--- src/rtl/prng_capture_display.sv ---
// prng_capture_display: debounced capture of the PRNG byte onto two seven-segment digits.
// LIVE follows rnd_in, a press arms capture on the next rnd_valid, HOLD freezes until the next press.
module prng_capture_display #(
   parameter logic [15:0] DEBOUNCE_CYCLES = 16'd50_000
) (
   input  logic       CLK,
   input  logic       reset,
   input  logic       EN,
   input  logic [7:0] rnd_in,
   input  logic       rnd_valid,
   input  logic       btn_capture,
   output logic [6:0] hex0,
   output logic [6:0] hex1,
   output logic       holding,
   output logic [7:0] captured,
   output logic [7:0] cap_count
);
   typedef enum logic [1:0] {LIVE = 2'd0, ARMED = 2'd1, HOLD = 2'd2} state_t;
   state_t      state_q, state_d;
   logic [1:0]  sync_q, sync_d;
   logic        deb_q, deb_d, holding_q, holding_d, press;
   logic [15:0] cnt_q, cnt_d;
   logic [7:0]  disp_q, disp_d, cap_q, cap_d, num_q, num_d;

   function automatic logic [6:0] seg(input logic [3:0] n);
      case (n)
         4'h0: seg = 7'h3F;
         4'h1: seg = 7'h06;
         4'h2: seg = 7'h5B;
         4'h3: seg = 7'h4F;
         4'h4: seg = 7'h66;
         4'h5: seg = 7'h6D;
         4'h6: seg = 7'h7D;
         4'h7: seg = 7'h07;
         4'h8: seg = 7'h7F;
         4'h9: seg = 7'h6F;
         4'hA: seg = 7'h77;
         4'hB: seg = 7'h7C;
         4'hC: seg = 7'h39;
         4'hD: seg = 7'h5E;
         4'hE: seg = 7'h79;
         default: seg = 7'h71;
      endcase
   endfunction

   always_comb begin
      sync_d = {sync_q[0], btn_capture};
      deb_d = deb_q;
      cnt_d = 16'd0;
      if (sync_q[1] != deb_q) begin
         if (cnt_q == 16'(DEBOUNCE_CYCLES - 16'd1)) deb_d = ~deb_q;
         else cnt_d = cnt_q + 16'd1;
      end
      // press acts on the same edge that flips the debounced level
      press = deb_d & ~deb_q;
      state_d = state_q;
      disp_d = disp_q;
      cap_d = cap_q;
      num_d = num_q;
      case (state_q)
         LIVE: begin
            disp_d = rnd_valid ? rnd_in : disp_q;
            state_d = press ? ARMED : LIVE;
         end
         ARMED: begin
            if (rnd_valid) begin
               disp_d = rnd_in;
               cap_d = rnd_in;
               num_d = (num_q == 8'hFF) ? num_q : num_q + 8'd1;
               state_d = HOLD;
            end else if (press) state_d = LIVE;
         end
         HOLD: state_d = press ? LIVE : HOLD;
         default: state_d = LIVE;
      endcase
      holding_d = (state_d == HOLD);
   end

   always_ff @(posedge CLK or posedge reset) begin
      if (reset) begin
         state_q <= LIVE;
         sync_q <= 2'b00;
         deb_q <= 1'b0;
         cnt_q <= 16'd0;
         disp_q <= 8'd0;
         cap_q <= 8'd0;
         num_q <= 8'd0;
         holding_q <= 1'b0;
      end else if (EN) begin
         state_q <= state_d;
         sync_q <= sync_d;
         deb_q <= deb_d;
         cnt_q <= cnt_d;
         disp_q <= disp_d;
         cap_q <= cap_d;
         num_q <= num_d;
         holding_q <= holding_d;
      end
   end

   assign hex0 = seg(disp_q[3:0]);
   assign hex1 = seg(disp_q[7:4]);
   assign holding = holding_q;
   assign captured = cap_q;
   assign cap_count = num_q;
endmodule

--- config.mk ---
export PLATFORM = asap7
export DESIGN_NAME = prng_capture_display
export DESIGN_NICKNAME = d
export VERILOG_FILES = /design/src/rtl/prng_capture_display.sv
export SDC_FILE = /design/constraint.sdc
export NUM_CORES = 1
export LEC_CHECK = 0
export ABC_AREA = 0
export ABC_CLOCK_PERIOD_IN_PS = 415
export BUFFER_PORTS_ARGS = -buffer_cell BUFx2_ASAP7_75t_R
export CAP_MARGIN = 0
export CORE_MARGIN = 1.2
export CORE_UTILIZATION = 32
export CORNER = WC
export DETAILED_ROUTE_END_ITERATION = 8
export MAX_ROUTING_LAYER = M5
export SETUP_SLACK_MARGIN = 40.0
export SKIP_CTS_REPAIR_TIMING = 1
export SLEW_MARGIN = 0
export SYNTH_ARGS = -nofsm -noshare
export SYNTH_HDL_FRONTEND = slang
export SYNTH_SLANG_ARGS = --single-unit
--- constraint.sdc ---
# times in ps, capacitances in fF
create_clock -name CLK -period 415 [get_ports CLK]
set_clock_uncertainty 5 [all_clocks]
set_input_delay 62.25 -clock CLK [delete_from_list [all_inputs] [get_ports CLK]]
set_output_delay 62.25 -clock CLK [all_outputs]
set_load 0.5 [all_outputs]
### Word level (Yosys, flattened, before mapping)

Memories as Yosys holds them, arrays and structs flattened.
Index checks and enable logic that the tools add are counted.
Widths: inputs -> output; s select.

| operators by class | value |
|---|---|
| multiply operators | 0 |
| reductions and logical operators | 5 |
| order comparisons | 0 |
| bitwise operators | 3 |
| equality and inequality tests | 6 |
| shift-type cells | 0 |
| $add $sub $neg | 2 |
| multiplexer cells | 9 |
| div/mod/pow operators | 0 |

Operators with widths:

| kind | number |
|---|---|
| $mux 16 | 2 |
| $add 16x1->16 const B | 1 |
| $eq 16x16->1 const B | 1 |
| $add 8x1->8 const B | 1 |
| $eq 8x8->1 const B | 1 |
| $mux 2 | 3 |
| $pmux 2 s3 | 1 |
| $reduce_and 3->1 | 2 |
| $eq 2x2->1 const B | 2 |
| $reduce_and 4->1 | 1 |
| $mux 1 | 3 |
| $eq 2x1->1 const B | 1 |
| $logic_not 2->1 | 1 |
| $not 1->1 | 2 |
| $reduce_or 2->1 | 1 |
| $and 1x1->1 | 1 |
| $ne 1x1->1 | 1 |

| storage, ports and cells | value |
|---|---|
| memories | 2 |
| ROM bits | 224 |
| bits in latches | 0 |
| flip-flop bits (word level) | 46 |
| input port bits | 13 |
| bits in writable memories | 0 |

Memory list:

| memory | words | width | rd ports | clocked after Yosys merged registers in | write ports | line | source |
|---|---|---|---|---|---|---|---|
| (name not given) | 16 | 7 | 1 | 0 | 0 | 26 | `case (n)` |
| (name not given) | 16 | 7 | 1 | 0 | 0 | 26 |  |

### Depth between registers and ports, before layout

Gate-level depths: netlist of the first run.

| logic depth | value |
|---|---|
| word-level depth | 8 |
| gate-level depth with buffers | 7 |

### Worst setup path after synthesis of the first run

Ideal clock, no wire load.

| path | value |
|---|---|
| path kind | reg2reg |
| start | register cnt_q[0] |
| end | register cnt_q[12] |
| setup time | 33.7 ps |
| required time | 376.3 ps |
| path buffers | 1 |
| path slack | -56.9 ps |
| cell stages (with the launch flop) | 7 |
| data arrival time | 433.2 ps |
| path through | DFFASRHQNx1 -> OR4x1 -> OR4x1 -> BUFx3 -> OR4x1 -> XOR2x2 -> AND2x4 |

| between the ends | value |
|---|---|
| cells in the longest elaborated chain, start to end | 3 |
| elaborated cells between the ends (all ways) | 4 |
| classes of those cells | add/sub (1); eq/ne (1); mux (2) |

RTL lines:

| what | line | source |
|---|---|---|
| start: declaration | 22 | `logic [15:0] cnt_q, cnt_d;` |
| start signal: assignment | 93 | `cnt_q <= cnt_d;` |
| $add 16x1->16 or $eq 16x16->1 (tied branches) | 52, 51 |  |
| $mux 16 (*) | 51 | `if (cnt_q == 16'(DEBOUNCE_CYCLES - 16'd1)) deb_d = ~deb_q;` |
| $mux 16 (*) | 50 | `if (sync_q[1] != deb_q) begin` |

Mark *: on every way between the ends. The rest lies on a longest branch, timed or not.
A chain may end at the register's enable or synchronous reset.

### Final worst setup path of the first run

| path | value |
|---|---|
| start | register disp_q[1] |
| end | output port hex0[0] |

| between the ends | value |
|---|---|
| cells in the longest elaborated chain, start to end | 1 |

RTL lines:

| what | line | source |
|---|---|---|
| start: declaration | 23 | `logic [7:0] disp_q, disp_d, cap_q, cap_d, num_q, num_d;` |
| start signal: assignment | 94 | `disp_q <= disp_d;` |
| $mem_v2 16x7 | - |  |
| end: declaration | 12 | `output logic [6:0] hex0,` |

Every way passes these cells.

==> results of run 1 <==
path summary, 6_finish.rpt:
kind / slack, ps / to / cells past startpoint / from
min: 6 / captured[3] / 2 / rnd_in[3]
max reg2reg: -12 / cnt_q[12] / 5 / cnt_q[0]
min reg2reg: 89 / deb_q / 1 / deb_q
max in group asynchronous: 264 / captured[7] / 4 / reset
max: -43 / hex0[0] / 5 / disp_q[1]
min in group asynchronous: 17 / cap_count[4] / 3 / reset
cells by family (layout without fill, tap and decap cells):
| family | Yosys count | in the layout | share of synthesized area, % |
|---|---|---|---|
| AOI/OAI and AO/OA | 62 | 63 | 17.9 |
| xor gates and xnor gates | 10 | 10 | 4.23 |
| adders and majority gates | 1 | 1 | 0.346 |
| buffers and inverters | 50 | 146 | 6.99 |
| DFF | 45 | 45 | 45.0 |
| other | 1 | 45 | 0.115 |
| and+or+nand+nor | 105 | 105 | 25.4 |
stage by stage:
stage	TNS [ps]	instances	power (mW)	instance area [sq um]
CTS	-679	465	0.190	47.7
finish	-367	493	0.197	50.8
detailed placement	-55.0	457	0.134	46.9
global placement	-37.1	457	0.133	46.9
floorplan	-185	318	0.121	40.0
global route	-629	493	0.206	50.8
sequential cells by signal, summed over array words and instances (netlist names):
name	flops
captured	8
deb_q	1
cap_count	8
state_q	2
sync_q	2
cnt_q	16
disp_q	8
per-layer routing:
layer,global-route usage [%],up-vias,share of wire [%]
M4,1.51,25,5.2
M7,-,-,0
M2,10.9,1559,40
M3,9.86,99,51
M1,-,1147,-
M5,1.32,0,3.2
M6,-,0,0
worst register-to-register path, delay by kind of cell (launching register included):
kind | cells | stage delay [ps]
XOR/XNOR | 1 | 58
flip-flops | 1 | 99
AND/OR/NAND/NOR | 4 | 238
power by group through the flow:
stage          registers, mW  clock network (mW)  logic (mW)
3_3_place_gp          0.0859                   0      0.0475
5_1_grt               0.0832              0.0620      0.0604
4_1_cts               0.0835              0.0589      0.0478
3_5_place_dp          0.0859                   0      0.0476
6_report              0.0830              0.0570      0.0570
2_1_floorplan         0.0851                   0      0.0358
layout make-up:
cell class              count  area (sq um)
multi-input cells         179          18.9
clock buffers               7         0.758
well taps                  78          2.27
clock inverters             1        0.0729
repair buffers            102          8.12
inverters                  36          1.66
fillers                   615          62.9
tie cells                  45          1.97
flip-flops and latches     45          17.1
cells in the final DEF (no fill, tap or decap), types with 2 or more instances in the layout:
master / count
INVx2: 3
OA22x2: 2
NOR2x1: 8
XNOR2x2: 7
BUFx6f: 4
OR4x1: 9
BUFx3: 24
AOI22x1: 5
XOR2x2: 3
AND3x1: 13
AO21x1: 8
BUFx4: 5
AND2x4: 3
INVx1: 32
BUFx2: 74
AND4x1: 2
AND2x2: 8
TIEHIx1: 45
AOI21x1: 5
DFFASRHQNx1: 45
OR2x2: 7
NOR2x2: 2
OAI21x1: 10
OR3x1: 12
OA21x2: 28
NAND2x1: 33
AO32x1: 3
==> metrics.md, run 1 <==
| Metric | Value |
|---|---|
| Vias/cell | 5.74 |
| Total global routing overflow | 0 |
| First-pass GRT wire length | approximately 1.2 mm |
| Leak Pwr | 603 nW |
| Switching share of power | between 30% and 40% |
| Psw | around 0.059 mW |
| CTS tree | built |
| Yosys cell types | 32 |
| Register share of total power | 42.1% |
| Clock group share of total power | ~29% |
| M4 WL post-DR | 38 um |
| Layout Utilization | approximately 45% |
| Peak supply drop | between 0.0015 and 0.002 V |
| Gr usage total | approximately 6.3% |
| Post-synth top area cell | DFFASRHQNx1 |
| Cells after synthesis | roughly 270 |
| 1st-iter DRT viols | 42 |
| CP cell instances | INVx1 > OR3x1 > OA21x2 > OA22x2 > BUFx2 |
| Share of post-route cells with drive strength above 1 | a little over two fifths |
| Buf/Inv on CP | 2 |
| Synth cell count leaders | DFFASRHQNx1, INVx1, NAND2x1, OA21x2, AND3x1 |
| IO Pins | 44 |
| Sequential share of the synthesized area | 45.0% |
| Maxcap violations | 0 |
| Final Hold Violating Endpoints | 0 |
| Clock Latency Late Sink | between 80 and 90 ps |
| Async set-reset flop share out of synthesis | between 90% and 100% |
| Register bit total from synthesis | 45 |
| Via count | 2830 |
| Top-count cell post-synth | DFFASRHQNx1 |
| Pre-CTS setup slack | -15.8 ps |
| Syn_area_per_cell | 0.138 sq um |
| DRC viols | 0 |
| Final period util | 110% |
| Synth warnings | 1 |
| Final Max Slew Viols | 0 |
| Root buf cell | BUFx4 |
| Final setup violating endpoints | 17 |
| Worst-path clk slew | between 30 and 40 ps |
| Area of the mapped netlist | 37.9 sq um |
| Largest cells by area after synthesis | DFFASRHQNx1, NAND2x1, OA21x2, INVx1, AND3x1 |
| Vias in the first global route | around 2600 |
| Max transition margin | ~66% |
| HP Class | input port to flip-flop |
| Routed length on M3 | 371 um |
| Die area | between 150 and 200 sq um |
| Status | finished, violations left |
| Final GP Congestion | slightly below 0.6 |
| Area share of the largest cell type after synthesis | 45.0% |
| Final hold slack | around 5.9 ps |
| RSZ-0062 raised after global routing | true |
| Initial Util | between 30% and 40% |
| Minimum clock period | ~460 ps |
| TritonCTS buffer count | 5 |
| M2 Routed Length | between 200 and 300 um |
| Post-detail-place hpwl | around 540 um |
| Pin count of the biggest net entering global routing | 32 |
| Core ar. | 114 sq um |
| CP max stage cell | DFFASRHQNx1 |
| Std cell rows | 39 |
| Wire per inst | approximately 1.5 um |
| Comb pwr share | between 20% and 30% |
| Worst Max-Slew Pin Slew | approximately 110 ps |
| Final WS setup | -42.6 ps |
| P&R area growth vs syn | 33.9% |
| Final Net Count | between 400 and 500 |
| Failing checks | setup timing |
| WL final | 730 um |
| # diodes | 0 |
| Pwr dens | 3880 mW/mm^2 |
| Max FO, Critical Path | 5 |
| Largest stage delay on the critical path | 115 ps |
| IO Port Bufs | 43 |
| Final ANT Viol Nets | 0 |
| Worst path arrival time | 390 ps |
| CP Launch Type | flip-flop |
| WS Path Type | flip-flop to output port |
| H-tree Lvls | 2 |
| Ys flop type | DFFASRHQNx1 |
| Chip height | around 13 um |
| First-pass DRT Iterations | 4 |
| CP top delay family | flip-flops |
| Die width | approximately 13 um |
| CTS sink cnt | between 40 and 50 |
| Setup crit end kind | output port |
| CTS max path bufs | 2 |
| Int Pwr | 0.137 mW |
| Achievable Freq | about 2200 MHz |
| Worst Path Required | approximately 350 ps |
Power figures use the tool's default switching activity.
==> run 2: changes to the inputs <==
BUFFER_PORTS_ARGS = unset   (was -buffer_cell BUFx2_ASAP7_75t_R)
DONT_BUFFER_PORTS = 1   (was unset)
==> run 2 against run 1 <==
The run still ends with setup timing unresolved. Via count is 0.85% lower. Cell area is 4.4% lower. Sequential power hardly changed. Non-clock buffer count is 26 lower. Critical path type is now flip-flop to flip-flop. Critical endpoint is now cnt_q[8]. Largest cell class unchanged. Highest routed layer unchanged.
==> metrics.md, run 2 (synthesis gave the netlist of run 1 again) <==
| Metric | Value |
|---|---|
| First-pass DRT Iterations | 4 |
| Minimum clock period | ~430 ps |
| TritonCTS buffer count | 5 |
| Final Net Count | 400 |
| P&R area growth vs syn | 28.0% |
| Maxcap violations | 0 |
| Final WS setup | -19.0 ps |
| DRC viols | 0 |
| First-pass GRT wire length | 1.14 mm |
| Via count | ~2800 |
| Final GP Congestion | ~0.6 |
| Achievable Freq | 2300 MHz |
| IO Port Bufs | 0 |
| Initial Util | roughly a third |
| Pre-CTS setup slack | -25.8 ps |
| Final Max Slew Viols | 0 |
| Chip height | around 13 um |
| Setup tns final | -121 ps |
| Failing checks | setup timing |
| Storage element area | between 15 and 20 sq um |
| Die width | about 13 um |
| Total global routing overflow | 0 |
| Worst path arrival time | ~490 ps |
| Pwr dens | around 4000 mW/mm^2 |
| Peak supply drop | between 0.002 and 0.003 V |
| Status | finished, violations left |
| Pin count of the biggest net entering global routing | 25 |
| Core ar. | roughly 110 sq um |
| Final Hold Violating Endpoints | 0 |
| CTS tree | built |
| Comb pwr share | between 20% and 30% |
| Gr usage total | 6.26% |
| H-tree Lvls | 2 |
| Die area | about 180 sq um |
| CTS max path bufs | 2 |
| WL final | 725 um |
| Wire per inst | between 1.5 and 2 um |
| Post-detail-place hpwl | 526 um |
| Clock group share of total power | 30.8% |
| # diodes | 0 |
| Worst Max-Slew Pin Slew | ~170 ps |
| Most flops, register | cnt_q |
| Final hold slack | 2.80 ps |
| HP Class | input port to flip-flop |
| Int Pwr | roughly 0.13 mW |
| Final setup violating endpoints | 16 |
| Area of the multi-input gates | between 15 and 20 sq um |
| Vias in the first global route | 2428 |
| Max FO, Critical Path | 3 |
| IO Pins | 44 |
| RSZ-0062 raised after global routing | true |
| Psw | around 0.060 mW |
| Root buf cell | BUFx4 |
| Leak Pwr | approximately 560 nW |
| Worst Path Required | about 470 ps |
| CTS sink cnt | 45 |
| WS Path Type | flip-flop to flip-flop |
| Final ANT Viol Nets | 0 |
| Switching share of power | between 30% and 40% |
| Commonest non-fill, non-tap cell in the layout | BUFx2 |
| Std cell rows | 39 |
| Setup crit end kind | flip-flop |
| Share of post-route cells with drive strength above 1 | 39.2% |
| Max transition margin | 46.8% |
| Vias/cell | around 6 |
| Worst-path clk slew | 41 ps |
| Max reg flops | 16 |
| CP Launch Type | flip-flop |
| Clock Latency Late Sink | between 80 and 90 ps |
| Power, Total | 0.193 mW |
| Filler cell count | approximately 600 |
| Final period util | 105% |
| Register share of total power | 43.1% |
| Most frequent cells in the layout | BUFx2, DFFASRHQNx1, TIEHIx1 |
| 1st-iter DRT viols | between 40 and 50 |
==> run 2: cell types whose count changed in the layout (fill, tap and decap cells not counted), moves of 2 or more <==
cell / previous run / this run
BUFx2: 74 / 56
BUFx3: 24 / 14
NOR2x1: 8 / 10
NOR2x2: 2 / 0
==> run 2: layer usage <==
| metal | vias to the layer above | GRT usage (%) | wire length [um] |
|---|---|---|---|
| M1 | 1090 | - | - |
| M7 | - | - | 0 |
| M3 | 135 | 9.15 | 346 |
| M2 | 1555 | 10.9 | 300 |
| M6 | 0 | - | 0 |
| M5 | 0 | 2.01 | 29 |
| M4 | 26 | 1.53 | 48 |
==> run 2: power groups by stage <==
stage / Combinational [mW] / Sequential (mW) / Clock (mW)
floorplan: 0.0358 / 0.0851 / 0
CTS: 0.0384 / 0.0842 / 0.0613
detailed placement: 0.0383 / 0.0867 / 0
global placement: 0.0380 / 0.0866 / 0
global route: 0.0532 / 0.0831 / 0.0646
finish: 0.0502 / 0.0829 / 0.0594
==> run 2: area by class of cell <==
cell class                      count  area share [%]
Clock buffer                        6            1.47
Clock inverter                      2           0.300
Inverter                           36            3.36
Multi-Input combinational cell    178            38.3
Sequential cell                    45            35.1
Tap cell                           78            4.68
Tie cell                           45            4.05
Timing Repair Buffer               76            12.7
==> run 2: metrics by stage <==
stage / cells / instance area, sq um / utilization (%)
after floorplan: 318 / 40.0 / -
after global placement: 413 / 43.7 / 38.4
after detailed placement: 413 / 43.7 / 38.4
after CTS: 421 / 44.5 / 39.2
after global routing: 466 / 48.6 / 42.7
final: 466 / 48.6 / 42.7
==> run 2: final timing paths <==
check / from / endpoint / slack (ps) / cells after the start
worst max-delay path: cnt_q[3] / cnt_q[8] / -19 / 7
worst min-delay path: rnd_in[0] / captured[0] / 3 / 2
worst max register to register: cnt_q[3] / cnt_q[8] / -19 / 7
worst min register to register: deb_q / deb_q / 89 / 1
max in group asynchronous: reset / disp_q[4] / 250 / 3
min in group asynchronous: reset / cap_count[6] / 8 / 2
==> run 2: critical path: stages, from the launching register on <==
cell	delay, ps
DFFASRHQNx1	99
OR4x1	69
OR4x1	66
BUFx3	37
BUFx6f	26
OR3x1	44
NAND2x1	18
AND3x1	41
==> run 3: changes to the inputs <==
CTS_BUF_LIST = BUFx2_ASAP7_75t_R BUFx4_ASAP7_75t_R BUFx8_ASAP7_75t_R   (was unset)
==> run 3 against run 2 <==
Die area unchanged. Total power decreased by 3.7%. The run still ends with setup timing unresolved. Maximum frequency increased by 0.10%. Core utilization decreased by 0.13 points. Clock power decreased by 12%. Critical path type unchanged.
==> metrics.md, run 3 (synthesis gave the netlist of run 1 again) <==
| Metric | Value |
|---|---|
| Status | finished, violations left |
| Failing checks | setup timing |
| Most flops, register | cnt_q |
| M3 Track Usage GR | 9.13% |
| Grt peak-use layer | M2 |
| HP Class | input port to flip-flop |
| Final setup violating endpoints | 16 |
| Chip height | about 13 um |
| Peak supply drop | around 0.0020 V |
| Leak Pwr | approximately 560 nW |
| # diodes | 0 |
| Setup crit end kind | flip-flop |
| Vias/cell | 6.04 |
| Vias in the first global route | ~2400 |
| Via count | ~2800 |
| CP cell instances | OR4x1 > OR4x1 > BUFx3 > BUFx6f > OR3x1 > NAND2x1 > AND3x1 |
| CP top delay family | simple AND/OR/NAND/NOR gates |
| IO Pins | between 40 and 50 |
| Share of post-route cells with drive strength above 1 | between 30% and 40% |
| Clock Latency Late Sink | approximately 85 ps |
| Most used cell, CP | OR4x1 |
| Maxcap violations | 0 |
| Largest stage delay on the critical path | 99 ps |
| Worst Max-Slew Pin Slew | about 170 ps |
| Worst path arrival time | 485 ps |
| First-pass GRT wire length | 1.14 mm |
| Buf/Inv on CP | 2 |
| Placed Area | approximately 44 sq um |
| Final WS setup | -18.5 ps |
| First-pass DRT Iterations | 4 |
| Worst Path Required | roughly 470 ps |
| WL final | roughly 730 um |
| Max FO, Critical Path | 3 |
| Std cell rows | 39 |
| H-tree Lvls | 2 |
| Wire per inst | approximately 1.6 um |
| RSZ-0062 raised after global routing | true |
| Root buf cell | BUFx4 |
| Final Max Slew Viols | 0 |
| CP Launch Type | flip-flop |
| Final hold slack | ~2.8 ps |
| P&R area growth vs syn | 27.6% |
| Worst-path clk slew | 41 ps |
| WS Path Type | flip-flop to flip-flop |
| Final GP Congestion | between 0.5 and 0.6 |
| Achievable Freq | roughly 2300 MHz |
| Initial Util | about 33% |
| Storage element area | 17.1 sq um |
| Most frequent cells in the layout | BUFx2, DFFASRHQNx1, TIEHIx1 |
| Pwr dens | 3830 mW/mm^2 |
| CP max stage cell | DFFASRHQNx1 |
| Pin count of the biggest net entering global routing | 25 |
| Core ar. | about 110 sq um |
| DRC viols | 0 |
| Final ANT Viol Nets | 0 |
| Die area | 177 sq um |
| Max reg flops | 16 |
| Minimum clock period | 434 ps |
| Commonest non-fill, non-tap cell in the layout | BUFx2 |
| Final Cell Area | about 48 sq um |
| Final Net Count | 400 |
| CTS max path bufs | 2 |
| Post-detail-place hpwl | around 530 um |
| CTS tree | built |
| TritonCTS buffer count | 5 |
| Max transition margin | between 40% and 50% |
| Die width | between 10 and 15 um |
| Filler cell count | about 590 |
| Gr usage total | under 10% |
| GR Layer Usage M2 | roughly 11% |
| CTS sink cnt | 45 |
| M4 Resource Use GR | roughly 1.5% |
| IO Port Bufs | 0 |
| Total global routing overflow | 0 |
| Final period util | 104% |
| 1st-iter DRT viols | 41 |
| Final Hold Violating Endpoints | 0 |
| Area of the multi-input gates | 18.6 sq um |
-- run 3: cell count changes in the layout (fill, tap and decap cells not counted), sizes merged --
cell,previous run,this run
BUF,82,81
INV,38,39
-- run 3: layout make-up --
cell class	instances	area share, %
clock buffers	5	1.05
clock inverters	3	0.422
inverters	36	3.37
multi-input cells	178	38.4
flip-flops and latches	45	35.2
well taps	78	4.70
tie cells	45	4.07
repair buffers	76	12.7
-- run 3: per-stage QoR --
step	TNS [ps]	instances	power, mW	util, %	setup slack (ps)
after floorplan	-185	318	0.121	-	-56.9
after global placement	-94.4	413	0.125	38.4	-22.5
after detailed placement	-108	413	0.125	38.4	-25.8
after CTS	-452	421	0.177	39.0	-45.2
after global routing	-314	466	0.194	42.6	-29.1
final	-122	466	0.185	42.6	-18.5
-- run 3: report_power, final --
| part | leakage, nW | total (mW) | switching, mW | internal [mW] |
|---|---|---|---|---|
| clock network | 11.1 | 0.0522 | 0.0330 | 0.0192 |
| logic | 432 | 0.0502 | 0.0239 | 0.0259 |
| registers | 115 | 0.0829 | 0.00287 | 0.0799 |
| total | 558 | 0.185 | 0.0597 | 0.125 |
-- run 3: final timing paths --
path / cells after the start / slack, ps / from / to
setup / recovery: 7 / -19 / cnt_q[3] / cnt_q[8]
max in group asynchronous: 3 / 251 / reset / disp_q[4]
hold / removal: 2 / 3 / rnd_in[0] / captured[0]
hold reg to reg: 1 / 89 / deb_q / deb_q
setup reg to reg: 7 / -19 / cnt_q[3] / cnt_q[8]
min in group asynchronous: 2 / 8 / reset / cap_count[6]
-- run 3: per-layer routing --
metal  wire, um  share of wire, %
M5           29               4.0
M6            0                 0
M2          302                42
M3          345                48
M7            0                 0
M4           48               6.6
-- run 3: worst register-to-register path, stage delays in order (launching register included) --
cell         delay (ps)
DFFASRHQNx1          99
OR4x1                69
OR4x1                66
BUFx3                38
BUFx6f               26
OR3x1                44
NAND2x1              18
AND3x1               41
